## src/rtl/mag_sensor_filter.sv

```systemverilog
// Multi-channel sensor conditioner: two-flop synchroniser, per-channel debounce,
// rise/fall event pulses and a registered two-pattern direction decode.
module mag_sensor_filter #(
  parameter int                  CHANNELS        = 4,
  parameter int                  DEBOUNCE_CYCLES = 12_500_000,
  parameter int                  CNT_W           = 24,
  parameter bit                  ACTIVE_LOW      = 1'b1,
  parameter logic [CHANNELS-1:0] PAT_FWD         = CHANNELS'(4'b0011),
  parameter logic [CHANNELS-1:0] PAT_REV         = CHANNELS'(4'b1100)
) (
  input  logic                clk,
  input  logic                rst_n,
  input  logic [CHANNELS-1:0] sens_in,
  output logic [CHANNELS-1:0] sens_clean,
  output logic [CHANNELS-1:0] sens_rise,
  output logic [CHANNELS-1:0] sens_fall,
  output logic                change,
  output logic [1:0]          dir
);

  typedef enum logic [1:0] {
    DIR_NONE = 2'b00,
    DIR_FWD  = 2'b01,
    DIR_REV  = 2'b10
  } dir_t;

  localparam logic [CNT_W-1:0]    CNT_MAX  = CNT_W'(DEBOUNCE_CYCLES - 1);
  localparam logic [CHANNELS-1:0] IDLE_RAW = {CHANNELS{ACTIVE_LOW}};

  logic [CHANNELS-1:0] s1_reg;
  logic [CHANNELS-1:0] s2_reg;
  logic [CHANNELS-1:0] lvl;
  logic [CHANNELS-1:0] accept;
  logic [CHANNELS-1:0] clean_reg;
  logic [CHANNELS-1:0] rise_reg;
  logic [CHANNELS-1:0] fall_reg;
  logic                change_reg;
  dir_t                dir_reg;
  dir_t                dir_next;
  logic [CNT_W-1:0]    cnt_reg  [CHANNELS];
  logic [CNT_W-1:0]    cnt_next [CHANNELS];

  // Synchroniser resets to the idle raw level so release does not look like a press.
  always_ff @(posedge clk or negedge rst_n) begin
    if (!rst_n) begin
      s1_reg <= IDLE_RAW;
      s2_reg <= IDLE_RAW;
    end else begin
      s1_reg <= sens_in;
      s2_reg <= s1_reg;
    end
  end

  assign lvl = ACTIVE_LOW ? ~s2_reg : s2_reg;

  genvar gi;
  generate
    for (gi = 0; gi < CHANNELS; gi++) begin : g_chan
      assign accept[gi]   = (lvl[gi] != clean_reg[gi]) && (cnt_reg[gi] == CNT_MAX);
      // Any sample matching the clean level restarts the stability window.
      assign cnt_next[gi] = ((lvl[gi] == clean_reg[gi]) || accept[gi])
                            ? '0 : cnt_reg[gi] + CNT_W'(1);

      always_ff @(posedge clk or negedge rst_n) begin
        if (!rst_n) begin
          cnt_reg[gi] <= '0;
        end else begin
          cnt_reg[gi] <= cnt_next[gi];
        end
      end
    end
  endgenerate

  always_comb begin
    dir_next = DIR_NONE;
    if (clean_reg == PAT_FWD) begin
      dir_next = DIR_FWD;
    end else if (clean_reg == PAT_REV) begin
      dir_next = DIR_REV;
    end
  end

  always_ff @(posedge clk or negedge rst_n) begin
    if (!rst_n) begin
      clean_reg  <= '0;
      rise_reg   <= '0;
      fall_reg   <= '0;
      change_reg <= 1'b0;
      dir_reg    <= DIR_NONE;
    end else begin
      clean_reg  <= clean_reg ^ accept;
      rise_reg   <= accept & lvl;
      fall_reg   <= accept & ~lvl;
      change_reg <= |accept;
      dir_reg    <= dir_next;
    end
  end

  assign sens_clean = clean_reg;
  assign sens_rise  = rise_reg;
  assign sens_fall  = fall_reg;
  assign change     = change_reg;
  assign dir        = dir_reg;

endmodule

```

## config.mk

```make
export PLATFORM = asap7
export DESIGN_NAME = mag_sensor_filter
export DESIGN_NICKNAME = d
export VERILOG_FILES = /design/src/rtl/mag_sensor_filter.sv
export SDC_FILE = /design/constraint.sdc
export NUM_CORES = 1
export LEC_CHECK = 0
export BUFFER_PORTS_ARGS = -buffer_cell BUFx2_ASAP7_75t_R
export CAP_MARGIN = 30
export CORE_ASPECT_RATIO = 0.5
export CORE_UTILIZATION = 51
export CORNER = TC
export DETAILED_ROUTE_END_ITERATION = 6
export PLACE_DENSITY_LB_ADDON = 0.1
export SLEW_MARGIN = 40
export SYNTH_ARGS = -nofsm -noshare
export SYNTH_HDL_FRONTEND = slang
export SYNTH_SLANG_ARGS = --single-unit
```

## constraint.sdc

```tcl
# times in ps, capacitances in fF
create_clock -name clk -period 1000 [get_ports clk]
set_input_delay 150 -clock clk [delete_from_list [all_inputs] [get_ports clk]]
set_output_delay 150 -clock clk [all_outputs]
set_load 1 [all_outputs]
```

Word level (Yosys, flattened, before mapping)
Cells that the tools add are included.
Word-level totals
  input bits: 6
  bits in registers: 119
Operators by class
  equality and inequality tests: 14
  $add $sub $neg: 4
  bitwise operators: 5
  reductions and logical operators: 9
  multiplexer cells: 6
Operator list (number)
  adder 24 x 1 -> 24 bit (second input constant): 4
  equality test 24 bit (second input constant): 4
  two-way mux 24 bit: 4
  AND 4 bit: 2
  inverter 4 bit: 2
  equality test 1 bit: 4
  equality test 4 x 2 -> 1 bit (second input constant): 1
  equality test 4 bit (second input constant): 1
  logical AND 1 bit: 4
  logical OR 1 bit: 4
  two-way mux 2 bit: 2
  != test 1 bit: 4
  OR reduction 4 bit: 1
  bitwise XOR 4 bit: 1

Logic depth before layout (Yosys ltp)
Gate-level depths: netlist of run 1.
  depth in word-level cells: 5
  mapped depth: 7
  mapped depth without buffers: 5

Least setup slack after synthesis of run 1
Ideal clock, no wire load.
  kind: reg-to-reg
  start point: register cnt_reg[24] (netlist name)
  end point: register cnt_reg[47] (netlist name)
  path buffers: 2
  arrival: 314.5 ps
  library setup time: 19.9 ps
  path slack: 665.6 ps
  cell stages (with the launch flop): 8
  clock period less this slack: 334.4 ps
  cell sequence: DFFASRHQNx1 -> OR5x1 -> OR4x1 -> BUFx6f -> OR5x1 -> BUFx3 -> OAI21x1 -> AND3x2
RTL lines
  start, declared: RTL line 40  | logic [CNT_W-1:0] cnt_reg [CHANNELS];
  start signal, assigned by index: RTL line 68  | cnt_reg[gi] <= cnt_next[gi];

==> results of run 1 <==
==> per-stage QoR <==
step,util,instances
finish,0.618,740
global route,0.618,740
CTS,0.615,738
detailed placement,0.582,706
global placement,0.578,704
floorplan,-,636
==> worst max-delay path by stage <==
stage / slack (ps) / endpoint / from / depth (start not counted)
floorplan: 666 / cnt_reg[47] / cnt_reg[24] / 7
global placement: 626 / cnt_reg[65] / cnt_reg[48] / 5
detailed placement: 622 / cnt_reg[64] / cnt_reg[48] / 5
CTS: 615 / cnt_reg[65] / cnt_reg[48] / 5
global route: 596 / cnt_reg[65] / cnt_reg[48] / 5
finish: 614 / cnt_reg[65] / cnt_reg[48] / 5
==> layout make-up <==
type                    instances  area share
clock buffers                  23      0.0460
repair buffers                 25      0.0279
multi-input cells             341       0.355
tie cells                     119      0.0544
well taps                      64      0.0195
flip-flops and latches        119       0.471
clock inverters                 9     0.00792
inverters                      40      0.0183
==> cell families (layout without fill, tap and decap cells) <==
group,count (synthesis),in the layout,synth area share
AND/OR/NAND/NOR,285,285,0.320
flip-flops,119,119,0.549
buffers and inverters,57,97,0.0374
AO/OA/AOI/OAI,30,30,0.0426
XOR/XNOR,26,26,0.0507
other,1,119,0.000532
==> per-layer routing <==
metal	part of all wire	track usage	vias to the layer above	wire length (microns)
M6	0	0	0	0
M5	0.023	0.0229	0	30
M4	0.063	0.0240	40	83
M3	0.50	0.142	232	651
M7	0	0	-	0
M1	-	-	1967	-
M2	0.42	0.186	2995	550
==> cell usage in the layout, fill, tap and decap left out <==
master and instances:
BUFx12f 1, INVx6 1, OA211x2 7, OR4x1 42
OR2x2 22, AOI21x1 1, XOR2x2 19, OAI21x1 22
BUFx2 20, OR5x1 13, BUFx3 2, XNOR2x2 7
AND2x4 1, INVx3 5, BUFx8 2, NAND2x1 54
INVx4 2, AND2x2 26, OR3x1 34, NAND3x1 1
AND3x1 68, BUFx4 1, BUFx10 20, TIEHIx1 119
AND4x1 9, AND5x1 2, NOR2x1 11, INVx1 40
INVx5 1, NOR3x1 1, BUFx16f 2, DFFASRHQNx1 119
AND3x2 1
==> worst max-delay path, delay by kind of cell, from the launching register on <==
family           cells  cell delay, ps
flip-flops           1              75
AND/OR/NAND/NOR      4             223
AO/OA/AOI/OAI        1              75
==> power by group through the flow <==
stage	Clock (W)	Combinational, W	Sequential (W)
finish	0.000155	0.0000133	0.0000839
global route	0.000161	0.0000142	0.0000840
CTS	0.000156	0.0000126	0.0000839
detailed placement	0	0.0000125	0.0000858
global placement	0	0.0000117	0.0000857
floorplan	0	0.00000848	0.0000855
==> results by group, run 1 <==
Status
  • Outcome: finished clean

Pwr
  • Logic pwr share: 0.053
  • Leakage: 65.6 nW
  • Power, Total: 0.000252 W
  • Sw Share: 0.286
  • Power Internal: 0.000180 W
  • NetSw: 0.0000720 W
  • Sequential Power Share: 0.333
  • Peak supply drop: 1140 uV
  • Power per cell area: 2630 nW/um^2
  • Clock network power share: 0.615

STA
  • Clk_skew: 6.52 ps
  • RSZ-0062 raised after global routing: false
  • Highest Clock Rate: 2590 MHz
  • # setup viols final: 0
  • Worst-margin pin slew: 158 ps
  • Rel. slew slack: 0.505
  • Max-slew violation count: 0
  • Hold Violations, Final: 0
  • Fin crit share: 0.386
  • Final worst slack: 614 ps
  • Worst hold slack: 43.5 ps
  • Crit path time final: 386 ps
  • Setup TNS: 0 ps

Synth
  • Most common cell in the netlist: DFFASRHQNx1
  • Asr flop ratio synth: 1.00
  • Most instantiated cells after synthesis: DFFASRHQNx1 (119), AND3x1 (68), NAND2x1 (54)
  • Synth area leader: DFFASRHQNx1
  • Ys Warns: 1
  • Avg Synthesized Cell Area: 0.159 sq um
  • Top post-synthesis cells by area: DFFASRHQNx1 (55%), AND3x1 (7.2%), NAND2x1 (5.7%), OR4x1 (5.2%), XOR2x2 (3.7%)
  • Sequential share of the synthesized area: 0.549
  • Post-synth cell types: 25
  • Post-synth design cell area: 82.2 sq um
  • Synth top area share: 0.549
  • Post-Synthesis Cells: 518
  • #FFs+latches synth: 119
  • Ys flop type: DFFASRHQNx1

Worst hold path
  • Hold Path Class: flop to flop
  • Worst Hold End: s2_reg[2]
  • Worst hold start: s1_reg[2]
  • Hold path cells: 1

Placed design
  • RePlAce Congestion: 0.534
  • Dpl hpwl: 891 microns
  • Placed inst area: 90.1 sq um
  • Port bufs: 20
  • Post-Place Worst Slack: 622 ps

Clocking
  • Clock latency on the worst-skew pair: 84 ps
  • # H-tree levels: 4
  • CTS Root Cell: BUFx4
  • Number of buffers created by CTS: 17
  • Hold buffers post-CTS: 0
  • CTS tree: done
  • Clock Pin Slew Worst Setup and Hold Paths: 16 ps
  • Max Buffers Root-to-Sink: 2
  • Setup repair bufs after CTS: 0
  • Resized Gates After CTS: 0
  • Clock Sinks: 119

Routing
  • Antenna Nets Post-Route: 0
  • Iter 0 DRT Violations: 183
  • DRC: 0
  • Overall routed net length: 1.32 mm
  • DR vias: 5,234
  • Pre-antenna DRT Iters: 3
  • Wirelength per Cell: 1.78 microns
  • Via density per instance: 7.07

Global routing
  • Number of global-route vias before repair: 4,685
  • Pin count of the biggest net entering global routing: 58
  • First-pass GRT wire length: 2.19 mm
  • GRT Total Usage: 0.0758
  • GR Overflow Total: 0

Final layout
  • Final-layout fill cell count: 790
  • Register area: 45.1 sq um
  • Area grow syn2layout: 16.5%
  • Multi-input gate area in the final layout: 34.0 sq um
  • N_diodes: 0
  • Number of nets in the layout: 669
  • Max reg flops: 96
  • Layout cell share with drive strength beyond 1: 0.207
  • Cell area after layout: 95.8 sq um

Die
  • Die Wd: 20.0 microns
  • Starting Density: 0.531
  • Rows: 32
  • Full die area: 219 sq um
  • Total core area: 155 sq um
  • Chip height: 11.0 microns
  • I/O Pins: 21

Worst setup path
  • CP Class: flop to flop
  • Crit start category: flop
  • R2R Setup Slk: 614 ps
  • R2R Path End: cnt_reg[65]
  • WP data arrival: 461 ps
  • Critical path required time: 1075 ps
  • Worst Setup End Kind: flop
  • Cells along the critical path: OR5x1 -> OR3x1 -> NOR3x1 -> NOR2x1 -> OA211x2
  • Crit-path max cell delay: 77 ps
  • CP Max Fanout: 24
  • Slowest cell on crit path: OR5x1
  • Critical R2R Launch: cnt_reg[48]
  • Reg2reg path depth: 5

Job
  • Max Cap Violations: 0
No activity file was read; power rests on OpenSTA's default activity.
==> inputs of run 2 (changes only) <==
--- a/config.mk
+++ b/config.mk
@@ -5,6 +5,7 @@
 export SDC_FILE = /design/constraint.sdc
 export NUM_CORES = 1
 export LEC_CHECK = 0
+export ABC_AREA = 1
 export BUFFER_PORTS_ARGS = -buffer_cell BUFx2_ASAP7_75t_R
 export CAP_MARGIN = 30
 export CORE_ASPECT_RATIO = 0.5
==> constraint.sdc (replaced) <==
# times in ps, capacitances in fF
create_clock -name clk -period 375 [get_ports clk]
set_input_delay 56.25 -clock clk [delete_from_list [all_inputs] [get_ports clk]]
set_output_delay 56.25 -clock clk [all_outputs]
set_load 1 [all_outputs]
==> run 2 against run 1 <==
Effect of this change: first-iteration DRC count is 68% lower; non-clock buffer count is 17 higher; routed wire length is 24% higher; register-to-register slack worse by 540 ps; largest power group unchanged.
==> results by group, run 2 <==
Placed design
  • Port bufs: 20 (unchanged)
  • Dpl hpwl: 1.21 mm (was 891 microns)
  • RePlAce Congestion: 0.531 (was 0.534)

Final layout
  • Commonest non-fill, non-tap cells in the layout: NOR2x1 (203), DFFASRHQNx1 (119), TIEHIx1 (119) (was DFFASRHQNx1 (119), TIEHIx1 (119), AND3x1 (68))
  • Number of nets in the layout: 930 (was 669)
  • Area grow syn2layout: 13.2% (was 16.5%)
  • Max reg flops: 96 (unchanged)
  • Core Util, Final: 0.596 (was 0.618)
  • Layout cell share with drive strength beyond 1: 0.202 (was 0.207)
  • Commonest non-fill, non-tap cell in the layout: NOR2x1
  • N_diodes: 0 (unchanged)

Worst setup path
  • Critical path required time: 437 ps (was 1075 ps)
  • Crit-path max cell delay: 76 ps (was 77 ps)
  • Slowest cell on crit path: DFFASRHQNx1 (was OR5x1)
  • CP Class: flop to flop (unchanged)
  • WP data arrival: 358 ps (was 461 ps)
  • Crit start category: flop (unchanged)
  • Cells along the critical path: NOR2x2 -> NAND2x2 -> NOR2x2 -> NAND2x2 -> OAI21x1 -> BUFx3 -> AOI21x1 (was OR5x1 -> OR3x1 -> NOR3x1 -> NOR2x1 -> OA211x2)
  • Worst Setup End Kind: flop (unchanged)
  • CP Max Fanout: 14 (was 24)

Synth
  • Sequential share of the synthesized area: 0.418 (was 0.549)
  • Synth area leader: DFFASRHQNx1 (unchanged)
  • Ys Warns: 1 (unchanged)
  • Compound-Gate Fraction of Synth Area: 0.0768 (was 0.0426)
  • Most common cell in the netlist: NOR2x1 (was DFFASRHQNx1)
  • Most instantiated cells after synthesis: NOR2x1 (203), DFFASRHQNx1 (119), NAND2x1 (112) (was DFFASRHQNx1 (119), AND3x1 (68), NAND2x1 (54))
  • Post-Synthesis Cells: 756 (was 518)
  • #FFs+latches synth: 119 (unchanged)
  • Post-synth cell types: 26 (was 25)
  • Post-synth design cell area: 108 sq um (was 82.2 sq um)
  • XOR/XNOR Fraction of Synth Area: 0.0907 (was 0.0507)
  • Ys flop type: DFFASRHQNx1 (unchanged)
  • Top post-synthesis cells by area: DFFASRHQNx1 (42%), NOR2x1 (16%), NAND2x1 (9.1%), XOR2x2 (5.2%), XNOR2x2 (3.9%) (was DFFASRHQNx1 (55%), AND3x1 (7.2%), NAND2x1 (5.7%), OR4x1 (5.2%), XOR2x2 (3.7%))
  • Synth top area share: 0.418 (was 0.549)
  • Synthesized-area fraction occupied by adder cells: 0 (unchanged)
  • Asr flop ratio synth: 1.00 (unchanged)
  • Avg Synthesized Cell Area: 0.143 sq um (was 0.159 sq um)
  • Simple-gate share of the synthesized area: 0.367 (was 0.320)
  • Largest family of logic cells by synthesized area: simple AND/OR/NAND/NOR gates (unchanged)

Die
  • Starting Density: 0.526 (was 0.531)
  • Chip height: 12.3 microns (was 11.0 microns)
  • Total core area: 205 sq um (was 155 sq um)
  • Die Wd: 22.6 microns (was 20.0 microns)
  • Rows: 37 (was 32)
  • Full die area: 277 sq um (was 219 sq um)
  • I/O Pins: 21 (unchanged)

STA
  • Max-slew violation count: 0 (unchanged)
  • RSZ-0062 raised after global routing: false (unchanged)
  • Clk_skew: 6.68 ps (was 6.52 ps)
  • Hold Violations, Final: 0 (unchanged)
  • Setup TNS: 0 ps (unchanged)
  • Crit path time final: 296 ps (was 386 ps)
  • Rel. slew slack: 0.587 (was 0.505)
  • Highest Clock Rate: 3380 MHz (was 2590 MHz)
  • Fin crit share: 0.790 (was 0.386)
  • # setup viols final: 0 (unchanged)
  • Worst hold slack: 8.37 ps (was 43.5 ps)
  • Worst-margin pin slew: 132 ps (was 158 ps)

Global routing
  • GRT Total Usage: 0.0782 (was 0.0758)
  • First-pass GRT wire length: 2.78 mm (was 2.19 mm)
  • Number of global-route vias before repair: 6,061 (was 4,685)
  • GR Overflow Total: 0 (unchanged)
  • Pin count of the biggest net entering global routing: 38 (was 58)

Pwr
  • Power, Total: 0.000680 W (was 0.000252 W)
  • Leakage: 81.0 nW (was 65.6 nW)
  • Peak supply drop: 3870 uV (was 1140 uV)
  • Power per cell area: 5570 nW/um^2 (was 2630 nW/um^2)

Routing
  • Iter 0 DRT Violations: 59 (was 183)
  • Wirelength per Cell: 1.61 microns (was 1.78 microns)
  • DR vias: 6,362 (was 5,234)
  • Antenna Nets Post-Route: 0 (unchanged)
  • Pre-antenna DRT Iters: 2 (was 3)
  • Via density per instance: 6.31 (was 7.07)
  • DRC: 0 (unchanged)
  • Overall routed net length: 1.63 mm (was 1.32 mm)

Clocking
  • # H-tree levels: 4 (unchanged)
  • Clock Sinks: 119 (unchanged)
  • CTS tree: done (unchanged)
  • CTS Root Cell: BUFx4 (unchanged)
  • Number of buffers created by CTS: 17 (unchanged)
  • Max Buffers Root-to-Sink: 2 (unchanged)
  • Clock Pin Slew Worst Setup and Hold Paths: 14 ps (was 16 ps)
  • Clock latency on the worst-skew pair: 85 ps (was 84 ps)

Status
  • Outcome: finished clean (unchanged)

Job
  • Max Cap Violations: 0 (unchanged)

Worst hold path
  • Hold Path Class: input pin to flop (was flop to flop)
[run 2: changes by cell type after synthesis, sizes merged, moves of 32 or more]
cell   delta
OR4      -42
OR3      -32
INV      +43
AOI21    +32
AND3     -67
NOR2    +203
NAND2    +63
[run 2: cells by family after synthesis]
logic type	Yosys count
simple gates	408
flops	119
buf+inv	94
compound gates	73
xor+xnor	61
other cells	1
[run 2: per-stage QoR]
stage	worst slack [ps]	instance area, sq um	instances
6_report	78.9	122	1009
5_1_grt	67.8	122	1009
4_1_cts	79.5	122	1006
3_5_place_dp	79.7	116	967
3_3_place_gp	86.1	116	967
2_1_floorplan	93.8	113	874
[run 2: cell type report]
type                            instances  area (sq um)
Timing Repair Buffer                   42          3.34
Fill cell                            1113          82.9
Clock inverter                          5         0.408
Multi-Input combinational cell        542          57.6
Sequential cell                       119          45.1
Inverter                               83          3.65
Clock buffer                           25          4.61
Tie cell                              119          5.21
Tap cell                               74          2.16
[run 2: power by group]
part / internal (W) / switching (W)
Sequential: 0.000219 / 0.00000459
Clock: 0.000255 / 0.000158
Combinational: 0.0000120 / 0.0000316
Total: 0.000486 / 0.000194
[run 2: routing by layer]
metal / track usage / wire [microns]
M3: 0.150 / 800
M7: 0 / 0
M6: 0 / 0
M4: 0.0230 / 81
M2: 0.186 / 700
M5: 0.0257 / 46
[run 2: final timing paths]
kind,endpoint,depth (start not counted),startpoint,slack [ps]
setup / recovery,cnt_reg[17],7,cnt_reg[0],79
hold / removal,s1_reg[1],3,sens_in[1],8
setup reg to reg,cnt_reg[17],7,cnt_reg[0],79
hold reg to reg,s2_reg[0],1,s1_reg[0],45
max in group asynchronous,s2_reg[1],4,rst_n,237
min in group asynchronous,cnt_reg[3],3,rst_n,16
[run 2: worst max-delay path, delay by kind of cell (launching register included)]
family | cells | cell delay [ps]
compound gates | 2 | 35
flops | 1 | 76
simple gates | 4 | 109
buf+inv | 1 | 48
[run 2: what timing repair did]
item | CTS | global route
endpoints found under the setup margin | 0 | 0
gates resized for setup | 0 | 0
hold buffers | 9 | 3
hold endpoints to repair | 32 | 3
setup buffers | 0 | 0
